<file path="config.mk">
export PLATFORM = asap7
export DESIGN_NAME = fetch_unit
export DESIGN_NICKNAME = d
export VERILOG_FILES = /design/src/rtl/fetch_unit.sv
export SDC_FILE = /design/constraint.sdc
export NUM_CORES = 1
export LEC_CHECK = 0
export BUFFER_PORTS_ARGS = -buffer_cell BUFx2_ASAP7_75t_R
export CAP_MARGIN = 20
export CORE_ASPECT_RATIO = 0.5
export CORE_UTILIZATION = 45
export CORNER = TC
export CTS_BUF_LIST = BUFx4_ASAP7_75t_R BUFx8_ASAP7_75t_R
export CTS_CLUSTER_DIAMETER = 5
export DETAILED_ROUTE_END_ITERATION = 8
export MAX_ROUTING_LAYER = M5
export PLACE_DENSITY = 0.67
export REMOVE_ABC_BUFFERS = 1
export SLEW_MARGIN = 20
export SYNTH_ARGS = -nofsm -noshare
export SYNTH_HDL_FRONTEND = slang
export SYNTH_SLANG_ARGS = --single-unit
</file>
<file path="constraint.sdc">
# times in ps, capacitances in fF
create_clock -name clk -period 325 [get_ports clk]
set_input_delay 16.25 -clock clk [delete_from_list [all_inputs] [get_ports clk]]
set_output_delay 16.25 -clock clk [all_outputs]
set_load 2 [all_outputs]
</file>
<file path="src/rtl/fetch_unit.sv">
// Instruction fetch unit: program counter, instruction register and fetch counter.
// Optional self-jump halt detection is enabled by defining HALT_DETECT_EN.
module fetch_unit (
  input  logic        clk,
  input  logic        resetBar,
  input  logic [7:0]  dbus,
  input  logic        loadBarIR,
  input  logic        doJump,
  output logic [7:0]  pc,
  output logic [7:0]  ir,
  output logic [7:0]  instrAddr,
  output logic [15:0] instrCount,
  output logic        halted
);

  localparam int unsigned ADDR_W  = 8;
  localparam int unsigned COUNT_W = 16;

  typedef enum logic {RUN, HALT} state_t;

  state_t               state, state_nxt;
  logic [ADDR_W-1:0]    pc_nxt, ir_nxt, addr_nxt;
  logic [COUNT_W-1:0]   count_nxt;
  logic                 halted_nxt;

  // State and output registers; reset overrides everything, including HALT.
  always_ff @(posedge clk) begin
    if (!resetBar) begin
      state      <= RUN;
      pc         <= '0;
      ir         <= '0;
      instrAddr  <= '0;
      instrCount <= '0;
      halted     <= 1'b0;
    end else begin
      state      <= state_nxt;
      pc         <= pc_nxt;
      ir         <= ir_nxt;
      instrAddr  <= addr_nxt;
      instrCount <= count_nxt;
      halted     <= halted_nxt;
    end
  end

  // Next-state and next-output logic; HALT simply holds every register.
  always_comb begin
    state_nxt  = state;
    pc_nxt     = pc;
    ir_nxt     = ir;
    addr_nxt   = instrAddr;
    count_nxt  = instrCount;
    halted_nxt = 1'b0;
    case (state)
      RUN: begin
        pc_nxt = doJump ? dbus : pc + ADDR_W'(1);
        if (!loadBarIR) begin
          ir_nxt    = dbus;
          addr_nxt  = pc;
          count_nxt = instrCount + COUNT_W'(1);
        end
`ifdef HALT_DETECT_EN
        // A jump back to the address of the current instruction never progresses.
        if (doJump && (dbus == instrAddr)) begin
          state_nxt  = HALT;
          halted_nxt = 1'b1;
        end
`endif
      end
      HALT: begin
`ifdef HALT_DETECT_EN
        halted_nxt = 1'b1;
`else
        state_nxt  = RUN;
`endif
      end
      default: state_nxt = RUN;
    endcase
  end

endmodule

</file>
# Yosys cells after proc, flatten, opt, wreduce, memory -nomap -nowiden

Index checks and enable logic that the tools add are counted.

Logic and storage cells: 7
Input port bits: 12
Register bits after elaboration: 40
Output and inout port bits: 41

Add/subtract/negate cells: 2
Multiplexer cells: 1

Operator list:

| cell                                           | count |
|---|---|
| adder 16 x 1 -> 16 bit (second input constant) | 1 |
| adder 8 x 1 -> 8 bit (second input constant)   | 1 |
| 2-to-1 mux 8 bit                               | 1 |

# Depth between registers and ports, before layout

Gate-level depths: netlist (run 1).

Depth in word-level cells: 2
Depth in mapped cells: 7
Gate-level depth less buffers: 4

# Least setup slack after synthesis (run 1)

OpenSTA, ideal clock, no wires.

Path type: flip-flop to flip-flop
Start: reg instrCount[0]
End: reg instrCount[13]
Path slack: 68.4 ps
Buffers on the path: 2
Library setup time: 20.8 ps
Cell stages (with the launch flop): 7
Clock period less this slack: 256.6 ps
Required time: 304.2 ps
Data arrival time: 235.8 ps
Path through: DFFHQNx1 > OR5x1 > BUFx3 > OR3x1 > BUFx6f > OR3x1 > AOI21x1

Longest elaborated chain between the ends: 1

RTL lines:

| element                | line | RTL |
|---|---|---|
| from (decl)            | 12   | `output logic [15:0] instrCount,` |
| from (signal assigned) | 40   | `instrCount <= count_nxt;` |
| adder 16 x 1 -> 16 bit | 59   | `count_nxt = instrCount + COUNT_W'(1);` |

Every way passes these cells.
A chain may end at the register's enable or synchronous reset.

# Worst setup path after layout (run 1)

Same ends and word-level chain as after synthesis.

==> summary.md, run 1 <==
| Metric | Value |
|---|---|
| Status | finished clean |
| Total global-route track usage | under 10% |
| Post_cts resized | 0 |
| Total gr overflow | 0 |
| Clock slew seen by the registers of the worst setup and hold paths | between 20 and 25 ps |
| WL final | between 400 and 500 um |
| Max-Cap Viols | 0 |
| Worst-path maximum fanout | 8 |
| Vias post-DR | 1822 |
| Die Wd | about 13 um |
| Post-Route Utilization | a little under three fifths |
| Die Ht | 7.39 um |
| Commonest non-fill, non-tap cell in the layout | BUFx2 |
| Yosys reg bits | 40 |
| Pin count of the biggest net entering global routing | 44 |
| Synth area leaders | DFFHQNx1, OA211x2, NAND2x1 |
| CTS tree | built |
| Commonest cells after routing, fill and taps aside | BUFx2, INVx1, DFFHQNx1 |
| Crit. End Element | register |
| Cells after synthesis | ~210 |
| Top-area cell type share of the netlist area | around 45% |
| Storage cell area | about 12 um^2 |
| Maximum clock path buffer count | 2 |
| Final setup vio count | 0 |
| Routed length per placed instance | about 1.5 um |
| Hold Buf Count CTS | 8 |
| Post-CTS Setup Inserts | 0 |
| Starting density of the core | about 47% |
| Worst Max-Slew Pin Slew | between 100 and 150 ps |
| Power Density | 9420 nW/um^2 |
| Sequential area share after synthesis | between 40 and 50% |
| Cell family with most CP delay | simple AND/OR/NAND/NOR gates |
| # DRC | 0 |
| Data required, critical path | around 370 ps |
| Synth unique cells | 23 |
| Fmax | 3700 MHz |
| Max incr delay on CP | 73 ps |
| Num rows | 19 |
| Antenna Cells | 0 |
| Clock Latency Late Sink | approximately 55 ps |
| Total core area | 55.1 um^2 |
| TritonCTS buffer count | 5 |
| Slew headroom | between 50% and 60% |
| Root buf cell | BUFx4 |
| Vias per cell | between 6 and 7 |
| DP Wirelength | between 300 and 400 um |
| First-pass GRT wire length | around 770 um |
| Crit-path cells | OR5x1 -> OR3x1 -> OR3x1 -> AOI21x1 |
| RSZ-0062 raised after global routing | no |
| Post-layout min period | 270 ps |
| Critical path class | register to register |
| Clk sink count | 40 |
| TNS Setup | 0 ps |
| Die Footprint | approximately 94 um^2 |
| Syn_area_per_cell | roughly 0.13 um^2 |
| Tcrit/Tclk final | ~83% |
| Antenna-violating nets left | 0 |
| Ratio of cells with drive above 1 in the final layout | approximately two fifths |
| Worst Hold Class | input port to register |
| Cell leakage power | between 20 and 30 nW |
| Worst vdd ir | 4050 uV |
| Fin nets | roughly 270 |
| Main synth FF type | DFFHQNx1 |
| DRC violation total after the first TritonRoute iteration | 64 |
| Vias in the first global route | ~1800 |
| TritonRoute pass-1 iters | 3 |
| Mapped cell area | around 26 um^2 |
| Final GP Congestion | 0.522 |
| Critical-path top delay cell | OR5x1 |
| Area growth from synthesis to final layout | 20.0% |
| Top cell by count, worst path | OR3x1 |
| Startpoint types | register |
| Cell Count Post-Placement | approximately 290 |
| Yosys warnings | 1 |
| Crit path DAT | roughly 310 ps |
| Yosys top cell by area | DFFHQNx1 |
| Pins Over Slew Limit | 0 |
| CTS H-tree depth | 2 |
| Multi-input gate area | ~11 um^2 |
| Buffers plus inverters on the worst setup path | 0 |
| Clk_skew | between 2 and 3 ps |
| Number of port buffers | slightly above 50 |
| Fill count | about 350 |
| Setup WS post-layout | roughly 55 ps |
| DP Worst Slack | slightly above 50 ps |
| Final hold violations | 0 |
| Post-Layout Cell Count | approximately 300 |
| Num ports | 53 |
| Async set-reset flop share out of synthesis | 0% |
synth_stat cells, types with 2 or more instances:
library cell / instances
AND2x2: 10
BUFx2: 10
AND3x1: 12
INVx1: 42
BUFx3: 2
AO32x1: 2
NAND2x1: 23
OAI21x1: 12
OA211x2: 19
AOI21x1: 3
OR4x1: 5
BUFx6f: 2
OR5x1: 4
AO21x1: 3
DFFHQNx1: 40
XNOR2x2: 3
OR3x1: 11
worst min-delay path: stages:
cell	delay, ps
BUFx2	23
AND3x1	20
AO21x1	17
where the power goes:
group | switching [mW] | internal (mW)
Combinational | 0.0190 | 0.0209
Sequential | 0.00620 | 0.152
Clock | 0.0482 | 0.0496
cells by family (layout without fill, tap and decap cells):
family                 Yosys count  after routing  share of synthesized area [%]
AND/OR/NAND/NOR                 67             67                           23.2
buffers and inverters           56            110                           11.6
AO/OA/AOI/OAI                   41             41                           18.0
flip-flops                      40             40                           44.6
XOR/XNOR                         4              4                           2.45
other                            1              1                          0.167
through the flow:
stage / hold WS [ps] / area (um^2) / power, mW
3_5_place_dp: 53.3 / 29.9 / 0.203
3_3_place_gp: 53.1 / 29.9 / 0.202
4_1_cts: 3.45 / 31.4 / 0.298
5_1_grt: 5.15 / 31.4 / 0.304
2_1_floorplan: 16.7 / 25.0 / 0.186
6_report: 3.55 / 31.4 / 0.296
flip-flops by register name (all words and copies together) (netlist names):
signal      flops
instrCount     16
instrAddr       8
ir              8
pc              8
layout make-up:
class	instances	area share (%)
timing repair buffer	60	14.0
clock buffer	7	2.74
clock inverter	1	0.232
tap	38	3.53
inverter	42	5.85
sequential	40	37.2
tie	1	0.139
multi-input combinational	112	36.4
metal layers:
layer	GRT usage, %	wire length [um]	vias up	part of all wire [%]
M5	3.25	30	0	6.7
M7	-	0	-	0
M2	13.7	188	916	42
M1	-	-	786	-
M3	11.8	202	83	45
M4	2.31	27	37	6.0
M6	-	0	0	0
worst paths after layout:
path	from	endpoint	slack (ps)	cells after the start
max	instrCount[0]$_SDFFE_PN0N_	instrCount[13]$_SDFFE_PN0N_	55	4
min reg2reg	instrCount[13]$_SDFFE_PN0N_	instrCount[13]$_SDFFE_PN0N_	57	1
min	doJump	pc[4]$_SDFF_PN0_	4	3
max reg2reg	instrCount[0]$_SDFFE_PN0N_	instrCount[13]$_SDFFE_PN0N_	55	4
Power figures use the tool's default switching activity.
==> inputs of run 2 (changes only) <==
--- a/config.mk
+++ b/config.mk
@@ -5,6 +5,7 @@
 export SDC_FILE = /design/constraint.sdc
 export NUM_CORES = 1
 export LEC_CHECK = 0
+export ABC_AREA = 1
 export BUFFER_PORTS_ARGS = -buffer_cell BUFx2_ASAP7_75t_R
 export CAP_MARGIN = 20
 export CORE_ASPECT_RATIO = 0.5
==> constraint.sdc (replaced) <==
# times in ps, capacitances in fF
create_clock -name clk -period 270 [get_ports clk]
set_input_delay 13.5 -clock clk [delete_from_list [all_inputs] [get_ports clk]]
set_output_delay 13.5 -clock clk [all_outputs]
set_load 2 [all_outputs]
==> summary.md, run 2 <==
| Metric | Value |
|---|---|
| M4 routed WL | 20 um (-26%) |
| Final GP Congestion | 0.553 (+6.0%) |
| DP Wirelength | 349 um (+6.7%) |
| Total gr overflow | 0 (unchanged) |
| WL M2 | 216 um (+15%) |
| CTS H-tree depth | 2 (unchanged) |
| Fmax | 4470 MHz (+21%) |
| Root buf cell | BUFx4 |
| Max incr delay on CP | 67 ps (-6 ps) |
| Crit. End Element | register |
| Num ports | 53 (unchanged) |
| Antenna-violating nets left | 0 (unchanged) |
| Total power | 0.354 mW (+20%) |
| Synth top cells by count | OA21x2, INVx1, DFFHQNx1 |
| First-pass GRT wire length | 834 um (+8.9%) |
| # DRC | 0 (unchanged) |
| Top-area cell type share of the netlist area | 41.9% (-2.7 points) |
| Buffers plus inverters on the worst setup path | 0 (unchanged) |
| Die Footprint | 99.3 um^2 (+5.1%) |
| Maximum clock path buffer count | 2 (unchanged) |
| Crit-path cells | NOR2x2 -> NAND3x2 -> NOR2x2 -> NAND3x1 -> OAI21x1 -> NOR2x2 |
| Die Wd | 13.1 um (+2.7%) |
| Critical path class | register to register |
| Top-count cell post-synth | OA21x2 |
| Synth area leaders | DFFHQNx1, OA21x2, INVx1 |
| Total global-route track usage | 8.11% (-0.11 points) |
| Worst-path maximum fanout | 7 (-1) |
| Commonest cells after routing, fill and taps aside | BUFx2, OA21x2, INVx1 |
| DRC violation total after the first TritonRoute iteration | 19 (-70%) |
| Tcrit/Tclk final | 82.9% (-0.28 points) |
| Total core area | 59.8 um^2 (+8.4%) |
| Pins Over Slew Limit | 0 (unchanged) |
| Vias per cell | 5.97 (-1.4%) |
| Clk_skew | 3.24 ps (+0.502 ps) |
| RSZ-0062 raised after global routing | no |
| Ratio of cells with drive above 1 in the final layout | 49.3% (+10 points) |
| Worst Hold Class | input port to register |
| Die Ht | 7.56 um (+2.3%) |
| Worst Max-Slew Pin Slew | 123 ps (-24.7 ps) |
| Top cell by count, worst path | NOR2x2 |
| Yosys top cell by area | DFFHQNx1 |
| Slew headroom | 61.6% (+7.7 points) |
| Critical-path top delay cell | DFFHQNx1 |
| Async set-reset flop share out of synthesis | 0% (unchanged) |
| Largest register FFs | 16 (unchanged) |
| Area growth from synthesis to final layout | 22.6% |
| Startpoint types | register |
| Yosys warnings | 1 (unchanged) |
| Crit path DAT | 268 ps (-47 ps) |
| Starting density of the core | 46.6% (-0.84 points) |
| Cell family with most CP delay | simple AND/OR/NAND/NOR gates |
| Final hold violations | 0 (unchanged) |
| TritonCTS buffer count | 5 (unchanged) |
| Post-layout min period | 224 ps (-46.5 ps) |
| Final setup vio count | 0 (unchanged) |
| Vias post-DR | 1934 (+6.1%) |
| Main synth FF type | DFFHQNx1 |
| Worst vdd ir | 5150 uV (+27%) |
| Clock slew seen by the registers of the worst setup and hold paths | 24 ps (about the same) |
| WL final | 473 um (+5.6%) |
| Status | finished clean |
| Fin nets | 295 (+7.7%) |
| Syn_area_per_cell | 0.129 um^2 (+3.1%) |
| Placed inst area | 32.1 um^2 (+7.5%) |
| Final instance area | 34.2 um^2 (+8.8%) |
| Vias in the first global route | 1971 (+7.8%) |
| Post_cts resized | 0 (unchanged) |
| Commonest non-fill, non-tap cell in the layout | BUFx2 |
| Cell leakage power | 29.6 nW (+8.4%) |
| Power Density | 10400 nW/um^2 (+10%) |
| Number of port buffers | 51 (unchanged) |
| TritonRoute pass-1 iters | 2 (-1) |
| Routed length per placed instance | 1.46 um (-1.9%) |
| M3 WL | 210 um (+4.0%) |
| Num rows | 20 (+1) |
| Clk sink count | 40 (unchanged) |
| TNS Setup | 0 ps (unchanged) |
| Yosys reg bits | 40 (unchanged) |
| Pin count of the biggest net entering global routing | 32 (-27%) |
| Clock Latency Late Sink | 56 ps (about the same) |
| Mapped cell area | 27.9 um^2 (+6.5%) |
| CTS tree | built |
| Sequential area share after synthesis | 41.9% (-2.7 points) |
| Data required, critical path | 314 ps (-55 ps) |
| Max-Cap Viols | 0 (unchanged) |
| Largest register by flop count | instrCount |
| Synth unique cells | 31 (+35%) |
| Cells after synthesis | 216 (+3.3%) |
| Antenna Cells | 0 (unchanged) |
## run 2: routing by layer
layer	vias up	global-route usage (%)	share of wire, %
M1	816	-	-
M2	991	14.2	46
M3	86	11.9	44
M4	41	1.91	4.2
M5	0	2.47	5.5
M6	0	-	0
M7	-	-	0
## run 2: cells by family (layout without fill, tap and decap cells)
kind of cell	Yosys count	in the layout	share of synthesized area (%)
compound gates	68	68	26.6
flops	40	40	41.9
buf+inv	54	122	10.0
other cells	1	1	0.157
xor+xnor	2	2	1.15
simple gates	51	51	20.2
## run 2: what timing repair did
action                                 in CTS  in global routing
setup buffers                               0                  0
hold buffers                               17                  0
setup endpoints to repair                   0                  0
endpoints found under the hold margin      15                  0
## run 2: worst register-to-register path: stages, from the launching register on
cell	delay [ps]
DFFHQNx1	67
NOR2x2	26
NAND3x2	25
NOR2x2	29
NAND3x1	33
OAI21x1	19
NOR2x2	13
## run 2: path summary, 6_finish.rpt
kind / start / end / slack, ps / cells after the start
max: instrCount[0]$_SDFFE_PN0N_ / instrCount[15]$_SDFFE_PN0N_ / 46 / 6
min reg2reg: instrCount[10]$_SDFFE_PN0N_ / instrCount[10]$_SDFFE_PN0N_ / 53 / 1
max reg2reg: instrCount[0]$_SDFFE_PN0N_ / instrCount[15]$_SDFFE_PN0N_ / 46 / 6
min: loadBarIR / ir[5]$_SDFFE_PN0N_ / 4 / 3
## run 2: through the flow
step                      cells  hold WS [ps]  setup slack, ps  utilization [%]
after detailed placement    299          40.9             43.9             53.7
after floorplan             206          14.0             56.5                -
after global routing        324          3.06             35.9             57.1
final                       324          3.82             46.3             57.1
after CTS                   324          2.88             47.1             57.1
after global placement      299          40.9             48.2             53.7
## run 2: final cells by class
type | count | area, um^2
fill | 344 | 25.6
multi-input combinational | 121 | 13.4
sequential | 40 | 11.7
timing repair buffer | 70 | 5.13
inverter | 44 | 2.00
tap | 40 | 1.17
clock buffer | 6 | 0.685
clock inverter | 2 | 0.117
tie | 1 | 0.0437
## run 2: where the power goes
group          switching, mW  internal, mW  total [mW]
logic                 0.0312        0.0306      0.0618
registers            0.00385         0.183       0.187
clock network         0.0579        0.0478       0.106
==> inputs of run 3 (changes only) <==
--- a/config.mk
+++ b/config.mk
@@ -15,7 +15,7 @@
 export CTS_CLUSTER_DIAMETER = 5
 export DETAILED_ROUTE_END_ITERATION = 8
 export MAX_ROUTING_LAYER = M5
-export PLACE_DENSITY = 0.67
+export PLACE_DENSITY = 0.7
 export REMOVE_ABC_BUFFERS = 1
 export SLEW_MARGIN = 20
 export SYNTH_ARGS = -nofsm -noshare
==> constraint.sdc (replaced) <==
# times in ps, capacitances in fF
create_clock -name clk -period 190 [get_ports clk]
set_input_delay 9.5 -clock clk [delete_from_list [all_inputs] [get_ports clk]]
set_output_delay 9.5 -clock clk [all_outputs]
set_load 2 [all_outputs]
==> summary.md, run 3 (synthesis results as in run 2) <==
| Metric | Value |
|---|---|
| Status | finished, violations left |
| Failing checks | setup timing |
| Worst Hold Class | input port to register |
| Die Wd | 13.1 um (unchanged) |
| Die Ht | 7.56 um (unchanged) |
| Ratio of cells with drive above 1 in the final layout | 56.3% (+7.0 points) |
| DP Worst Slack | -31.1 ps (-74.9 ps) |
| Antenna Cells | 0 (unchanged) |
| Post-Route Utilization | 62.7% (+5.5 points) |
| Crit path DAT | 264 ps (-4 ps) |
| WL final | 492 um (+4.0%) |
| Data required, critical path | 242 ps (-72 ps) |
| Num ports | 53 (unchanged) |
| Setup WS post-layout | -21.9 ps (-68.2 ps) |
| Antenna-violating nets left | 0 (unchanged) |
| Worst Max-Slew Pin Slew | 72.4 ps (-50.6 ps) |
| Worst vdd ir | 8430 uV (+64%) |
| Clock slew seen by the registers of the worst setup and hold paths | 23 ps (about the same) |
| Cell leakage power | 36.3 nW (+23%) |
| Max-Cap Viols | 0 (unchanged) |
| Vias post-DR | 2082 (+7.7%) |
| Hold_ws | 5.18 ps (+1.36 ps) |
| RSZ-0062 raised after global routing | yes |
| TritonCTS buffer count | 5 (unchanged) |
| Commonest non-fill, non-tap cell in the layout | BUFx2 |
| Area growth from synthesis to final layout | 34.5% |
| Fmax | 4720 MHz (+5.6%) |
| Final hold violations | 0 (unchanged) |
| Final GP Congestion | 0.570 (+3.0%) |
| Pin count of the biggest net entering global routing | 21 (-34%) |
| Vias in the first global route | 2086 (+5.8%) |
| Pins Over Slew Limit | 0 (unchanged) |
| Starting density of the core | 46.6% (unchanged) |
| Total power | 0.521 mW (+47%) |
| Routed length per placed instance | 1.38 um (-5.3%) |
| Total global-route track usage | 8.45% (+0.34 points) |
| Total core area | 59.8 um^2 (unchanged) |
| Startpoint types | register |
| Cell Count Post-Placement | 325 (+8.7%) |
| Fin nets | 327 (+11%) |
| Clk sink count | 40 (unchanged) |
| Placed inst area | 34.5 um^2 (+7.3%) |
| Final setup vio count | 13 (+13) |
| Root buf cell | BUFx4 |
| Power Density | 13900 nW/um^2 (+34%) |
| Largest register by flop count | instrCount |
| Tcrit/Tclk final | 112% (+29 points) |
| Clk_skew | 2.49 ps (-0.746 ps) |
| Clock Latency Late Sink | 55 ps (about the same) |
| Critical path class | register to register |
| Worst-path maximum fanout | 7 (unchanged) |
| Num rows | 20 (unchanged) |
| Post-layout min period | 212 ps (-11.8 ps) |
| # DRC | 0 (unchanged) |
| TNS Setup | -188 ps (-188 ps) |
| Total gr overflow | 0 (unchanged) |
| First-pass GRT wire length | 860 um (+3.1%) |
| Largest register FFs | 16 (unchanged) |
| Number of port buffers | 51 (unchanged) |
| Slew headroom | 77.4% (+16 points) |
| Maximum clock path buffer count | 2 (unchanged) |
| Crit. End Element | register |
| DP Wirelength | 374 um (+7.1%) |
| Final instance area | 37.5 um^2 (+9.7%) |
| Die Footprint | 99.3 um^2 (unchanged) |
| Post-Layout Cell Count | 356 (+9.9%) |
| CTS tree | built |
| Commonest cells after routing, fill and taps aside | BUFx2, OA21x2, INVx1, DFFHQNx1, BUFx3 |
| TritonRoute pass-1 iters | 2 (unchanged) |
| DRC violation total after the first TritonRoute iteration | 21 (+2) |
| CTS H-tree depth | 2 (unchanged) |
| Vias per cell | 5.85 (-2.0%) |
==> run 3: cell types whose count changed in the layout (fill, tap and decap cells not counted), moves of 2 or more <==
| cell | change |
|---|---|
| INVx1 | -2 |
| BUFx3 | +35 |
| BUFx2 | -4 |
| BUFx4 | +2 |
==> run 3: layout make-up <==
| class | instances | area (um^2) |
|---|---|---|
| flip-flops and latches | 40 | 11.7 |
| inverters | 44 | 2.04 |
| multi-input cells | 121 | 13.6 |
| clock buffers | 8 | 0.889 |
| fillers | 351 | 22.3 |
| repair buffers | 102 | 8.05 |
| well taps | 40 | 1.17 |
| tie cells | 1 | 0.0437 |
==> run 3: routing by layer <==
metal | up-vias | global-route usage [%] | share of wire, % | routed length [um]
M3 | 85 | 13.2 | 46 | 226
M2 | 1077 | 13.3 | 43 | 210
M5 | 0 | 2.98 | 6.1 | 30
M4 | 40 | 2.22 | 5.1 | 25
M1 | 880 | - | - | -
M6 | 0 | - | 0 | 0
M7 | - | - | 0 | 0
==> run 3: worst paths after layout <==
path,from,to,slack (ps),cells after the start
setup / recovery,instrCount[0]$_SDFFE_PN0N_,instrCount[12]$_SDFFE_PN0N_,-22,6
hold / removal,resetBar,instrCount[11]$_SDFFE_PN0N_,5,4
setup reg to reg,instrCount[0]$_SDFFE_PN0N_,instrCount[12]$_SDFFE_PN0N_,-22,6
hold reg to reg,instrAddr[2]$_SDFFE_PN0N_,instrAddr[2]$_SDFFE_PN0N_,67,2
==> run 3: where the power goes <==
group | switching (mW) | internal [mW]
Sequential | 0.00502 | 0.260
Clock | 0.0784 | 0.0836
Combinational | 0.0462 | 0.0480
==> run 3: what timing repair did <==
item,in CTS,in global routing
setup buffers,3,4
gates resized for setup,4,6
hold buffers,16,0
endpoints found under the setup margin,13,21
pin swaps,12,11
endpoints found under the hold margin,19,0
==> run 3: critical path, stage by stage (launching register included) <==
cell and delay (ps):
DFFHQNx1 67, NOR2x2 23, NAND3x2 20, NOR2x2 27, NAND2x2 29, OA21x2 32, NOR2x2 9
